## config.mk

```make
export PLATFORM = ihp-sg13g2
export DESIGN_NAME = serial_tx
export DESIGN_NICKNAME = d
export VERILOG_FILES = /design/src/rtl/serial_tx.sv
export SDC_FILE = /design/constraint.sdc
export NUM_CORES = 1
export LEC_CHECK = 0
export BUFFER_PORTS_ARGS = -buffer_cell sg13g2_buf_2
export CORE_UTILIZATION = 25
export DETAILED_ROUTE_END_ITERATION = 6
export PLACE_DENSITY_LB_ADDON = 0.3
export SETUP_SLACK_MARGIN = 0.3
export SLEW_MARGIN = 25
export SYNTH_ARGS = -nofsm -noshare
export SYNTH_HDL_FRONTEND = slang
export SYNTH_SLANG_ARGS = --single-unit
```

## constraint.sdc

```tcl
create_clock -name clk -period 2.9 [get_ports clk]
set_clock_uncertainty 0.05 [all_clocks]
set_input_delay 0.435 -clock clk [delete_from_list [all_inputs] [get_ports clk]]
set_output_delay 0.435 -clock clk [all_outputs]
set_load 0.01 [all_outputs]
```

## src/rtl/serial_tx.sv

```systemverilog
// serial_tx: UART-style serializer sending start, 8 data bits LSB first, optional parity, stop.
// Define SERIAL_TX_PARITY_EN to include the PARITY state and parity bit (11-bit frame).
module serial_tx #(
  parameter int unsigned CLKS_PER_BIT = 8,
  parameter int unsigned PARITY_ODD   = 0
) (
  input  logic       clk,
  input  logic       rst,
  input  logic [7:0] data_in,
  input  logic       send,
  output logic       data_out,
  output logic       busy,
  output logic       done
);

  localparam int unsigned CNT_W  = 8;
  localparam int unsigned IDX_W  = 3;
  localparam int unsigned DATA_W = 8;
  localparam logic [CNT_W-1:0] CNT_LAST = CNT_W'(CLKS_PER_BIT - 1);
  localparam logic [IDX_W-1:0] IDX_LAST = IDX_W'(DATA_W - 1);

  // Reject parameter values outside the supported range at elaboration.
  if (CLKS_PER_BIT < 2 || CLKS_PER_BIT > 255 || PARITY_ODD > 1) begin : g_param_check
    $error("serial_tx: parameter out of range");
  end

  typedef enum logic [2:0] {
    IDLE   = 3'd0,
    START  = 3'd1,
    DATA   = 3'd2,
`ifdef SERIAL_TX_PARITY_EN
    PARITY = 3'd3,
`endif
    STOP   = 3'd4
  } state_t;

  state_t              state_q, state_d;
  logic [CNT_W-1:0]    cnt_q, cnt_d;
  logic [IDX_W-1:0]    bit_idx_q, bit_idx_d;
  logic [IDX_W-1:0]    idx_next;
  logic [DATA_W-1:0]   data_q, data_d;
  logic                data_out_d;
  logic                busy_d;
  logic                done_d;
  logic                period_end;
`ifdef SERIAL_TX_PARITY_EN
  logic                par_q, par_d;
`endif

  assign period_end = (cnt_q == CNT_LAST);
  assign idx_next   = bit_idx_q + IDX_W'(1);

  // State, counters and registered line outputs.
  always_ff @(posedge clk) begin
    if (rst) begin
      state_q   <= IDLE;
      cnt_q     <= '0;
      bit_idx_q <= '0;
      data_q    <= '0;
      data_out  <= 1'b1;
      busy      <= 1'b0;
      done      <= 1'b0;
`ifdef SERIAL_TX_PARITY_EN
      par_q     <= 1'b0;
`endif
    end else begin
      state_q   <= state_d;
      cnt_q     <= cnt_d;
      bit_idx_q <= bit_idx_d;
      data_q    <= data_d;
      data_out  <= data_out_d;
      busy      <= busy_d;
      done      <= done_d;
`ifdef SERIAL_TX_PARITY_EN
      par_q     <= par_d;
`endif
    end
  end

  // Next state plus the line value for the following cycle, so data_out stays registered.
  always_comb begin
    state_d    = state_q;
    cnt_d      = cnt_q;
    bit_idx_d  = bit_idx_q;
    data_d     = data_q;
    data_out_d = 1'b1;
    busy_d     = 1'b0;
    done_d     = 1'b0;
`ifdef SERIAL_TX_PARITY_EN
    par_d      = par_q;
`endif

    case (state_q)
      IDLE: begin
        if (send) begin
          data_d     = data_in;
`ifdef SERIAL_TX_PARITY_EN
          par_d      = (^data_in) ^ 1'(PARITY_ODD);
`endif
          cnt_d      = '0;
          bit_idx_d  = '0;
          state_d    = START;
          data_out_d = 1'b0;
          busy_d     = 1'b1;
        end
      end

      START: begin
        busy_d = 1'b1;
        if (period_end) begin
          cnt_d      = '0;
          bit_idx_d  = '0;
          state_d    = DATA;
          data_out_d = data_q[0];
        end else begin
          cnt_d      = cnt_q + CNT_W'(1);
          data_out_d = 1'b0;
        end
      end

      DATA: begin
        busy_d = 1'b1;
        if (period_end) begin
          cnt_d = '0;
          if (bit_idx_q == IDX_LAST) begin
            bit_idx_d  = '0;
`ifdef SERIAL_TX_PARITY_EN
            state_d    = PARITY;
            data_out_d = par_q;
`else
            state_d    = STOP;
            data_out_d = 1'b1;
`endif
          end else begin
            bit_idx_d  = idx_next;
            data_out_d = data_q[idx_next];
          end
        end else begin
          cnt_d      = cnt_q + CNT_W'(1);
          data_out_d = data_q[bit_idx_q];
        end
      end

`ifdef SERIAL_TX_PARITY_EN
      PARITY: begin
        busy_d = 1'b1;
        if (period_end) begin
          cnt_d      = '0;
          state_d    = STOP;
          data_out_d = 1'b1;
        end else begin
          cnt_d      = cnt_q + CNT_W'(1);
          data_out_d = par_q;
        end
      end
`endif

      STOP: begin
        data_out_d = 1'b1;
        if (period_end) begin
          cnt_d   = '0;
          state_d = IDLE;
          done_d  = 1'b1;
        end else begin
          cnt_d  = cnt_q + CNT_W'(1);
          busy_d = 1'b1;
        end
      end

      default: begin
        state_d   = IDLE;
        cnt_d     = '0;
        bit_idx_d = '0;
      end
    endcase
  end

endmodule

```

==> impl_results.md, run 1 <==
- Vias per cell: 5.447
- Syn Inst Count: 171
- Clock latency on the worst-skew pair: 0.20 ns
- Wire length on Metal2: 2351 um
- Ys Warns: 1
- CTS root buffer: buf_4
- CP Capture Type: flop
- Finished layout cell area: 2952 um2
- CP max FO: 8
- CTS H-tree depth: 2
- Post-synthesis compound-gate area fraction: 0.1350
- Commonest non-fill, non-tap cell in the layout: nand2_1
- Clock-pin slew on the worst setup and hold paths: 0.05 ns
- Comb power frac: 0.146
- Chip height: 138.4 um
- GRT Total Usage: 0.03169
- Final Setup Violations: 0
- DP Area: 2863 um2
- Initial antenna violation count: 0
- Routability Congestion: 0.4378
- DRC viols: 0
- XOR/XNOR share of the synthesized area: 0.03802
- Worst Tran Pin Value: 0.3882 ns
- Post-CTS Resized: 0
- Top post-synthesis cells by area: dfrbpq_1 46%, nand2_1 7.1%, a21oi_1 6.1%, nor2_1 4.9%, buf_8 3.5%
- Final setup margin: 1.495 ns
- Setup crit start kind: flop
- Register bit total from synthesis: 25
- Pins over their fanout limit: 0
- Slew margin rel.: 0.8452
- Chip Width: 138.4 um
- PortBufs: 13
- Routed vias: 1171
- Max cap viols: 0
- Metal4 WL: about 100 um
- Top layer in use: Metal4
- Cts bufs inserted: 5
- Area Growth Syn to Fin: 10.45%
- Vias in the first global route: 1216
- Flop pwr share: 0.663
- Multiplexer area fraction after synthesis: 0.02784
- Post-synthesis cell area: 2673 um2
- DRT iter0 DRCs: 39
- Status: finished, final reports clean
- Number of post-CTS setup repair buffers: 0
- # rows: 26
- Post-synth top area share: 0.4583
- Largest family of logic cells by synthesized area: simple AND/OR/NAND/NOR gates
- Tap cells: 0
- Diode count: 0
- Layout fillers: 702
- Max Fclk: 711.7 MHz
- Final HPWL DP: between 3000 and 4000 um
- Worst vdd ir: 1.308 mV
- Clock share of power: 0.191
- Clk sinks: 25
- Crit path time final: 1.405 ns
- Cell taking the most area after synthesis: dfrbpq_1
- Bufs on Longest Clock Path: 2
- Period utilization: 0.4845
- Cell-internal power: 608.7 uW
- Aggregate global routing overflow: 0
- Cell Pwr Density: 257.0 nW/um2
- Wire length on Metal3: approximately 1700 um
- Core area: 10100 um2
- Most frequent cells in the layout: 26 x nand2_1, 25 x dfrbpq_1, 25 x tiehi, 18 x nor2_1, 18 x a21oi_1
- Top Ports: 14
- Seq/Total Area, Yosys: 0.4583
- Final ANT Viol Nets: 0
- Final nets: approximately 230
- P_leak: about 0.45 uW
- CTS tree: done
- HP Class: reg2reg
- Initial Util: 0.2647
- Dpl ws: ~1.5 ns
- WL per Instance: 19.26 um
- First-pass GRT wire length: 6876 um
- CP Data Required Time: 2.92 ns
- Final WL: 4140 um
- Synth cell types: 31
- Die area: 19150 um2
- Setup TNS: 0 ns
- Share of cells above drive strength 1: 0.09302
- Fin. Hold Viols: 0
- Drt pass-1 iters: 4
- Unrepaired setup endpoints after global routing: no
- Simple-gate portion of the synthesized area: 0.2627
- Max-slew violation count: 0
- Net Sw Power: around 150 uW
- Switching part of the total power: 0.1971
- Mean Syn Cell Area: 15.63 um2
- Crit path DAT: 1.43 ns
- Largest net degree at the start of global routing: 9
- Fin util: 0.2924
- Post-CTS Hold Buffers: 0
- Kind of critical path: reg2reg
[critical path, cell delays in order, from the launching register on]
cell and delay, ns:
dfrbpq_1 0.20, buf_1 0.15, buf_1 0.19, nor4_1 0.11, nor3_1 0.23, nand4_1 0.18, xor2_1 0.12, nor2_1 0.05
[power groups by stage]
| stage | logic (uW) | clock network, uW | registers, uW |
|---|---|---|---|
| finish | 110 | 145 | 503 |
| global route | 125 | 167 | 505 |
| CTS | 111 | 152 | 503 |
| detailed placement | 110 | 0 | 510 |
| global placement | 111 | 0 | 510 |
| floorplan | 94.0 | 0 | 508 |
[registers in the layout (all words and copies together) (netlist names)]
name and count:
cnt_q 8, data_q 8, bit_idx_q 3, state_q 3
busy 1, data_out 1, done 1
[cells in the mapped netlist]
master,number
or3_1,1
nand4_1,1
xor2_1,6
nand3_1,8
a22oi_1,4
a221oi_1,3
nor3_1,2
nand3b_1,2
a21oi_1,18
tiehi,1
dfrbpq_1,25
buf_8,4
and2_1,3
buf_4,3
nor2b_1,7
or4_1,1
dlygate4sd2_1,1
nand2b_1,8
or2_1,1
mux2_2,1
mux2_1,3
nor4_2,1
and3_1,1
nor2_1,18
o21ai_1,8
nand2_1,26
inv_1,5
nor4_1,2
a21o_1,3
buf_1,3
xnor2_1,1
[final timing paths]
| path | startpoint | endpoint | slack (ns) | cells past startpoint |
|---|---|---|---|---|
| hold / removal | data_q[6] | data_q[6] | 0.25 | 2 |
| setup reg to reg | state_q[0] | cnt_q[7] | 1.49 | 7 |
| setup / recovery | state_q[0] | cnt_q[7] | 1.49 | 7 |
| hold reg to reg | data_q[6] | data_q[6] | 0.25 | 2 |
[cell type report]
type | instances | area [um2] | area share
Inverter | 5 | 27.22 | 0.009219
Tie cell | 25 | 181.4 | 0.06146
Timing Repair Buffer | 23 | 190.5 | 0.06454
Multi-Input combinational cell | 129 | 1239 | 0.4198
Clock buffer | 5 | 72.58 | 0.02459
Clock inverter | 3 | 16.33 | 0.005532
Sequential cell | 25 | 1225 | 0.4149
[stage by stage]
step,total power (uW),hold WS (ns),std cells
after global routing,795.8,0.2652,215
after global placement,620.8,0.2434,207
final,758.7,0.2540,215
after detailed placement,620.7,0.2438,207
after CTS,766.1,0.2588,215
after floorplan,602.1,0.2206,195
[cells by family (layout without fill, tap and decap cells)]
logic type | count (synthesis) | after routing
and+or+nand+nor | 82 | 82
AOI/OAI and AO/OA | 36 | 36
DFF | 25 | 25
buffers and inverters | 16 | 36
xor gates and xnor gates | 7 | 7
muxes | 4 | 4
other | 1 | 25
[routing by layer]
metal   vias to the layer above  GRT usage
Metal5                        -          0
Metal4                        0          0
Metal3                       13    0.04507
Metal2                      496    0.08705
Metal1                      662          -
Note: power is estimated with default switching activity, not from simulation.
==> run 2: changes to the inputs <==
Clock period 2.9 ns to 1.2 ns, I/O delays scaled along.
==> run 2 against run 1 <==
The run now ends with negative setup slack unresolved. Sequential power is 140% higher. Sequential share of layout area is 7.1 points lower. Total power grew to 2.7 times the previous value. Clock power is 140% higher. Via count is 17% higher. Critical endpoint is now bit_idx_q[0]. Largest power group unchanged. Highest routed layer is now Metal5.
==> impl_results.md, run 2 (synthesis results as in run 1) <==
- Share of cells above drive strength 1: 0.2984 (was 0.09302)
- Cell Pwr Density: 561.5 nW/um2 (was 257.0 nW/um2)
- Layout fillers: 693 (was 702)
- GRT busiest layer: Metal2 (unchanged)
- Dpl ws: -0.04187 ns (was 1.525 ns)
- Status: complete, but fails checks (was finished, final reports clean)
- Flop pwr share: 0.606 (was 0.663)
- WL per Instance: 19.95 um (was 19.26 um)
- Comb power frac: 0.221 (was 0.146)
- Largest regs: cnt_q (8), data_q (8) (unchanged)
- Worst vdd ir: 3.248 mV (was 1.308 mV)
- Setup slack, reg-to-reg: -0.04 ns (was 1.49 ns)
- Chip height: 138.4 um (unchanged)
- Hold path depth: 3 (was 2)
- Max Fclk: 805.8 MHz (was 711.7 MHz)
- WHS Endpoint: data_q[0] (was data_q[6])
- Cell-internal power: 1596 uW (was 608.7 uW)
- Cts bufs inserted: 5 (unchanged)
- CTS tree: done (unchanged)
- Kind of critical path: reg2reg (unchanged)
- Clock-pin slew on the worst setup and hold paths: 0.05 ns (about the same)
- Max cap viols: 0 (unchanged)
- Core area: 10100 um2 (unchanged)
- CTS root buffer: buf_4 (unchanged)
- Area Growth Syn to Fin: 34.83% (was 10.45%)
- Initial antenna violation count: 0 (unchanged)
- Fin util: 0.3569 (was 0.2924)
- # rows: 26 (unchanged)
- Metal4 WL: 217 um (was 102 um)
- Metal4 Resource Use GR: 0.002182 (was 0)
- Most frequent cells in the layout: 37 x buf_1, 25 x tiehi, 21 x buf_2, 18 x dfrbpq_1, 17 x nand2_2 (was 26 x nand2_1, 25 x dfrbpq_1, 25 x tiehi, 18 x nor2_1, 18 x a21oi_1)
- Failing checks: negative setup slack
- Routability Congestion: 0.4631 (was 0.4378)
- Commonest non-fill, non-tap cell in the layout: buf_1 (was nand2_1)
- Pins over their fanout limit: 0 (unchanged)
- Register Area: 1237 um2 (was 1225 um2)
- Max-slew violation count: 0 (unchanged)
- Crit path DAT: 1.27 ns (was 1.43 ns)
- Initial Util: 0.2647 (unchanged)
- CP Data Required Time: 1.23 ns (was 2.92 ns)
- First-pass GRT wire length: 8078 um (was 6876 um)
- Vias per cell: 5.291 (was 5.447)
- Final ANT Viol Nets: 0 (unchanged)
- Setup TNS: -0.1062 ns (was 0 ns)
- Drt pass-1 iters: 4 (unchanged)
- Reg2reg end: bit_idx_q[0] (was cnt_q[7])
- Switching part of the total power: 0.2110 (was 0.1971)
- CP max FO: 4 (was 8)
- Clock share of power: 0.173 (was 0.191)
- HP Class: in2reg (was reg2reg)
- Clock latency on the worst-skew pair: 0.20 ns (about the same)
- Setup crit start kind: flop (unchanged)
- PortBufs: 13 (unchanged)
- Multi-input gate area in the final layout: 1395 um2 (was 1239 um2)
- CTS H-tree depth: 2 (unchanged)
- DRC viols: 0 (unchanged)
- Chip Width: 138.4 um (unchanged)
- Top Ports: 14 (unchanged)
- GRT Total Usage: 0.03750 (was 0.03169)
- Bufs on Longest Clock Path: 2 (unchanged)
- Hold slack final: 0.09696 ns (was 0.2540 ns)
- Aggregate global routing overflow: 0 (unchanged)
- DRT iter0 DRCs: 67 (was 39)
- P_leak: 0.4160 uW (was 0.4513 uW)
- Unrepaired setup endpoints after global routing: yes (was no)
- Worst Reg2Reg Path Length in Cells: 7 (unchanged)
- Final WL: 5146 um (was 4140 um)
- Slew margin rel.: 0.9171 (was 0.8452)
- Hold_sp: data_in[0] (was data_q[6])
- Crit path time final: 1.241 ns (was 1.405 ns)
- Period utilization: 1.034 (was 0.4845)
- Wire length on Metal2: 2975 um (was 2351 um)
- Tap cells: 0 (unchanged)
- Final HPWL DP: 3488 um (was 3206 um)
- Die area: 19150 um2 (unchanged)
- Routed vias: 1365 (was 1171)
- Largest net degree at the start of global routing: 9 (unchanged)
- Final setup margin: -0.04102 ns (was 1.495 ns)
- Clk sinks: 25 (unchanged)
- CP Capture Type: flop (unchanged)
- Vias in the first global route: 1375 (was 1216)
- Worst Tran Pin Value: 0.2079 ns (was 0.3882 ns)
- Final Setup Violations: 4 (was 0)
- Metal2 usage: 0.1050 (was 0.08705)
- Metal3 Usage GRT: 0.05018 (was 0.04507)
- Final nets: 268 (was 225)
- Diode count: 0 (unchanged)
- Crit Reg-Reg Startpoint: cnt_q[6] (was state_q[0])
- Fin. Hold Viols: 0 (unchanged)
- Wire length on Metal3: 1933 um (was 1687 um)
- Net Sw Power: 427.0 uW (was 149.5 uW)
==> run 2: metrics by stage <==
step / instance area (um2) / total power [uW] / instances
finish: 3603 / 2023 / 258
global route: 3603 / 2123 / 258
CTS: 3418 / 1984 / 252
detailed placement: 3023 / 1533 / 224
global placement: 3023 / 1530 / 224
floorplan: 2887 / 1463 / 195
==> run 2: worst max path at each step <==
stage | from | end | cells past startpoint
6_report | cnt_q[6] | bit_idx_q[0] | 7
5_1_grt | cnt_q[6] | bit_idx_q[0] | 7
4_1_cts | cnt_q[7] | state_q[1] | 6
3_5_place_dp | cnt_q[7] | state_q[1] | 5
3_3_place_gp | cnt_q[6] | state_q[1] | 5
2_1_floorplan | cnt_q[6] | state_q[1] | 6
==> run 2: cell type report <==
cell class | count | area share
multi-input combinational | 129 | 0.3872
sequential | 25 | 0.3434
timing repair buffer | 66 | 0.1868
tie | 25 | 0.05035
clock buffer | 5 | 0.02014
inverter | 5 | 0.007553
clock inverter | 3 | 0.004532
==> run 2: timing repair <==
item | CTS | global route
setup endpoints to repair | 25 | 25
gates cloned | 0 | 0
hold buffers | 0 | 0
setup buffers | 20 | 6
pin swaps | 15 | 18
hold endpoints to repair | 0 | 0
resized for setup | 23 | 32
==> run 2: critical path: stages (launching register included) <==
cell and delay (ns):
dfrbpq_2 0.19, or4_1 0.21, or3_1 0.17, buf_2 0.09
a22oi_1 0.09, buf_2 0.12, mux2_1 0.17, nor2_2 0.04
==> run 2: power by group through the flow <==
stage	clock network [uW]	registers, uW	logic (uW)
global route	405	1230	488
floorplan	0	1230	232
CTS	365	1220	394
detailed placement	0	1240	294
global placement	0	1240	292
finish	350	1230	447
==> run 2: per-layer routing <==
layer   share of wire  up-vias
Metal5         0.0035        -
Metal4          0.042        6
Metal3           0.38       32
Metal2           0.58      582
Metal1              -      745
==> run 3: changes to the inputs <==
Settings changed: REMOVE_ABC_BUFFERS set to 1.
==> run 3 against run 2 <==
The run still ends with negative setup slack unresolved. Die area stayed put. Routed wire length is 4.1% lower. Flip-flop and latch count stayed put. Design area is 6.2% lower. Fmax is 0.75% higher. Sequential share of layout area is 2.1 points higher. Final cell count is 1.9% lower. Worst hold slack better by 0.0011 ns. Count of clock-buffer cells in the layout stayed put. Utilization is 2.2 points lower. Critical path depth is 1 lower. Largest power group unchanged.
==> impl_results.md, run 3 (synthesis results as in run 1) <==
- Slew margin rel.: 0.9225 (was 0.9171)
- Finished layout cell area: 3378 um2 (was 3603 um2)
- Setup slack, reg-to-reg: -0.03 ns (was -0.04 ns)
- Initial Util: 0.2647 (unchanged)
- Crit path time final: 1.232 ns (was 1.241 ns)
- Drt pass-1 iters: 4 (unchanged)
- # rows: 26 (unchanged)
- Tap cells: 0 (unchanged)
- CP max FO: 3 (was 4)
- Final nets: 263 (was 268)
- DRC viols: 0 (unchanged)
- Chip height: 138.4 um (unchanged)
- CTS root buffer: buf_4 (unchanged)
- Period utilization: 1.026 (was 1.034)
- WHS Endpoint: data_q[4] (was data_q[0])
- Diode count: 0 (unchanged)
- Vias per cell: 5.312 (was 5.291)
- Final WL: 4936 um (was 5146 um)
- CTS tree: done (unchanged)
- CP Data Required Time: 1.23 ns (about the same)
- DP Area: 3055 um2 (was 3023 um2)
- Kind of critical path: reg2reg (unchanged)
- Crit Reg-Reg Startpoint: cnt_q[7] (was cnt_q[6])
- Status: complete, but fails checks (unchanged)
- Share of cells above drive strength 1: 0.1976 (was 0.2984)
- Fin. Hold Viols: 0 (unchanged)
- DRT iter0 DRCs: 84 (was 67)
- Tot Pwr: 1940 uW (was 2023 uW)
- CP Capture Type: flop (unchanged)
- Bufs on Longest Clock Path: 2 (unchanged)
- Cts bufs inserted: 5 (unchanged)
- Final HPWL DP: 3634 um (was 3488 um)
- Final Setup Violations: 1 (was 4)
- Final ANT Viol Nets: 0 (unchanged)
- CTS H-tree depth: 2 (unchanged)
- Chip Width: 138.4 um (unchanged)
- P_leak: 0.4269 uW (was 0.4160 uW)
- Hold path depth: 3 (unchanged)
- Cell Pwr Density: 574.2 nW/um2 (was 561.5 nW/um2)
- Crit path DAT: 1.26 ns (was 1.27 ns)
- Reg2reg end: state_q[1] (was bit_idx_q[0])
- Max-slew violation count: 0 (unchanged)
- Post-CTS Hold Buffers: 0 (unchanged)
- Worst Reg2Reg Path Length in Cells: 6 (was 7)
- Worst vdd ir: 5.941 mV (was 3.248 mV)
- Die area: 19150 um2 (unchanged)
- Failing checks: negative setup slack (unchanged)
- Hold_sp: data_in[4] (was data_in[0])
- Most frequent cells in the layout: 33 x buf_1, 25 x tiehi, 23 x nand2_1, 23 x buf_2, 21 x dfrbpq_1 (was 37 x buf_1, 25 x tiehi, 21 x buf_2, 18 x dfrbpq_1, 17 x nand2_2)
- Fin util: 0.3347 (was 0.3569)
- Aggregate global routing overflow: 0 (unchanged)
- First-pass GRT wire length: 8092 um (was 8078 um)
- Routed vias: 1344 (was 1365)
- Max Fclk: 811.9 MHz (was 805.8 MHz)
- Clock latency on the worst-skew pair: 0.20 ns (about the same)
- Initial antenna violation count: 0 (unchanged)
- Pins over their fanout limit: 0 (unchanged)
- Routability Congestion: 0.4664 (was 0.4631)
- GRT Total Usage: 0.03640 (was 0.03750)
- Area Growth Syn to Fin: 26.41% (was 34.83%)
- Worst Tran Pin Value: 0.1944 ns (was 0.2079 ns)
- HP Class: in2reg (unchanged)
- Clk sinks: 25 (unchanged)
- Unrepaired setup endpoints after global routing: yes (unchanged)
- Layout fillers: 700 (was 693)
- Core area: 10100 um2 (unchanged)
- Clock-pin slew on the worst setup and hold paths: 0.05 ns (about the same)
- Largest regs: cnt_q (8), data_q (8) (unchanged)
- Placed cells: 230 (was 224)
- Max cap viols: 0 (unchanged)
- Vias in the first global route: 1432 (was 1375)
- Largest net degree at the start of global routing: 9 (unchanged)
- Top Ports: 14 (unchanged)
- Final setup margin: -0.03172 ns (was -0.04102 ns)
- PortBufs: 13 (unchanged)
- WL per Instance: 19.51 um (was 19.95 um)
- Non-Filler Instances: 253 (was 258)
- Commonest non-fill, non-tap cell in the layout: buf_1 (unchanged)
- Setup crit start kind: flop (unchanged)
[run 3: changes by cell type in the layout (fill, tap and decap cells not counted), moves of 3 or more]
cell,delta
a21oi_1,+7
a21oi_2,-7
buf_1,-4
nor2_1,+3
dfrbpq_2,-3
dfrbpq_1,+3
nand2_1,+14
nand2_2,-14
nor2_2,-3
[run 3: layout make-up]
cell class,instances,area (um2),share of cell area
clock buffers,5,72.58,0.02148
clock inverters,3,16.33,0.004834
inverters,5,27.22,0.008056
multi-input cells,129,1301,0.3851
flip-flops and latches,25,1232,0.3647
tie cells,25,181.4,0.05371
repair buffers,61,547.9,0.1622
[run 3: worst max-delay path, stage by stage, from the launching register on]
cell and delay, ns:
dfrbpq_1 0.19, or4_1 0.21, or3_1 0.18, a221oi_1 0.16, buf_2 0.12, mux2_1 0.16, nor2_2 0.04
[run 3: worst max-delay path by stage]
stage / endpoint / start / slack [ns]
6_report: state_q[1] / cnt_q[7] / -0.03
5_1_grt: state_q[1] / cnt_q[7] / -0.1
4_1_cts: state_q[1] / cnt_q[6] / -0.03
3_5_place_dp: state_q[1] / cnt_q[4] / -0.04
3_3_place_gp: state_q[1] / cnt_q[4] / 0.01
2_1_floorplan: state_q[1] / cnt_q[4] / -0.02
[run 3: repair_timing]
item | 4_1_cts | 5_1_grt
pin swaps | 14 | 15
gates resized for setup | 12 | 15
endpoints found under the setup margin | 25 | 25
setup buffers | 9 | 6
[run 3: metrics by stage]
step	setup TNS [ns]	setup WS (ns)	hold slack, ns
CTS	-0.03196	-0.03196	0.08698
global route	-0.4693	-0.09837	0.08637
finish	-0.03172	-0.03172	0.09811
floorplan	-0.02331	-0.02331	0.1827
global placement	0	0.01171	0.2399
detailed placement	-0.04289	-0.03561	0.2441
[run 3: where the power goes]
group          internal, uW  total, uW  switching, uW
sequential             1200       1220           26.7
combinational           183        365            182
clock                   162        351            188
total                  1540       1940            397
[run 3: routing by layer]
layer / routed length, um / global-route usage / up-vias
Metal5: 0 / 0 / -
Metal3: 2180 / 0.05931 / 23
Metal2: 2677 / 0.08996 / 586
Metal4: 78 / 0 / 0
Metal1: - / - / 735
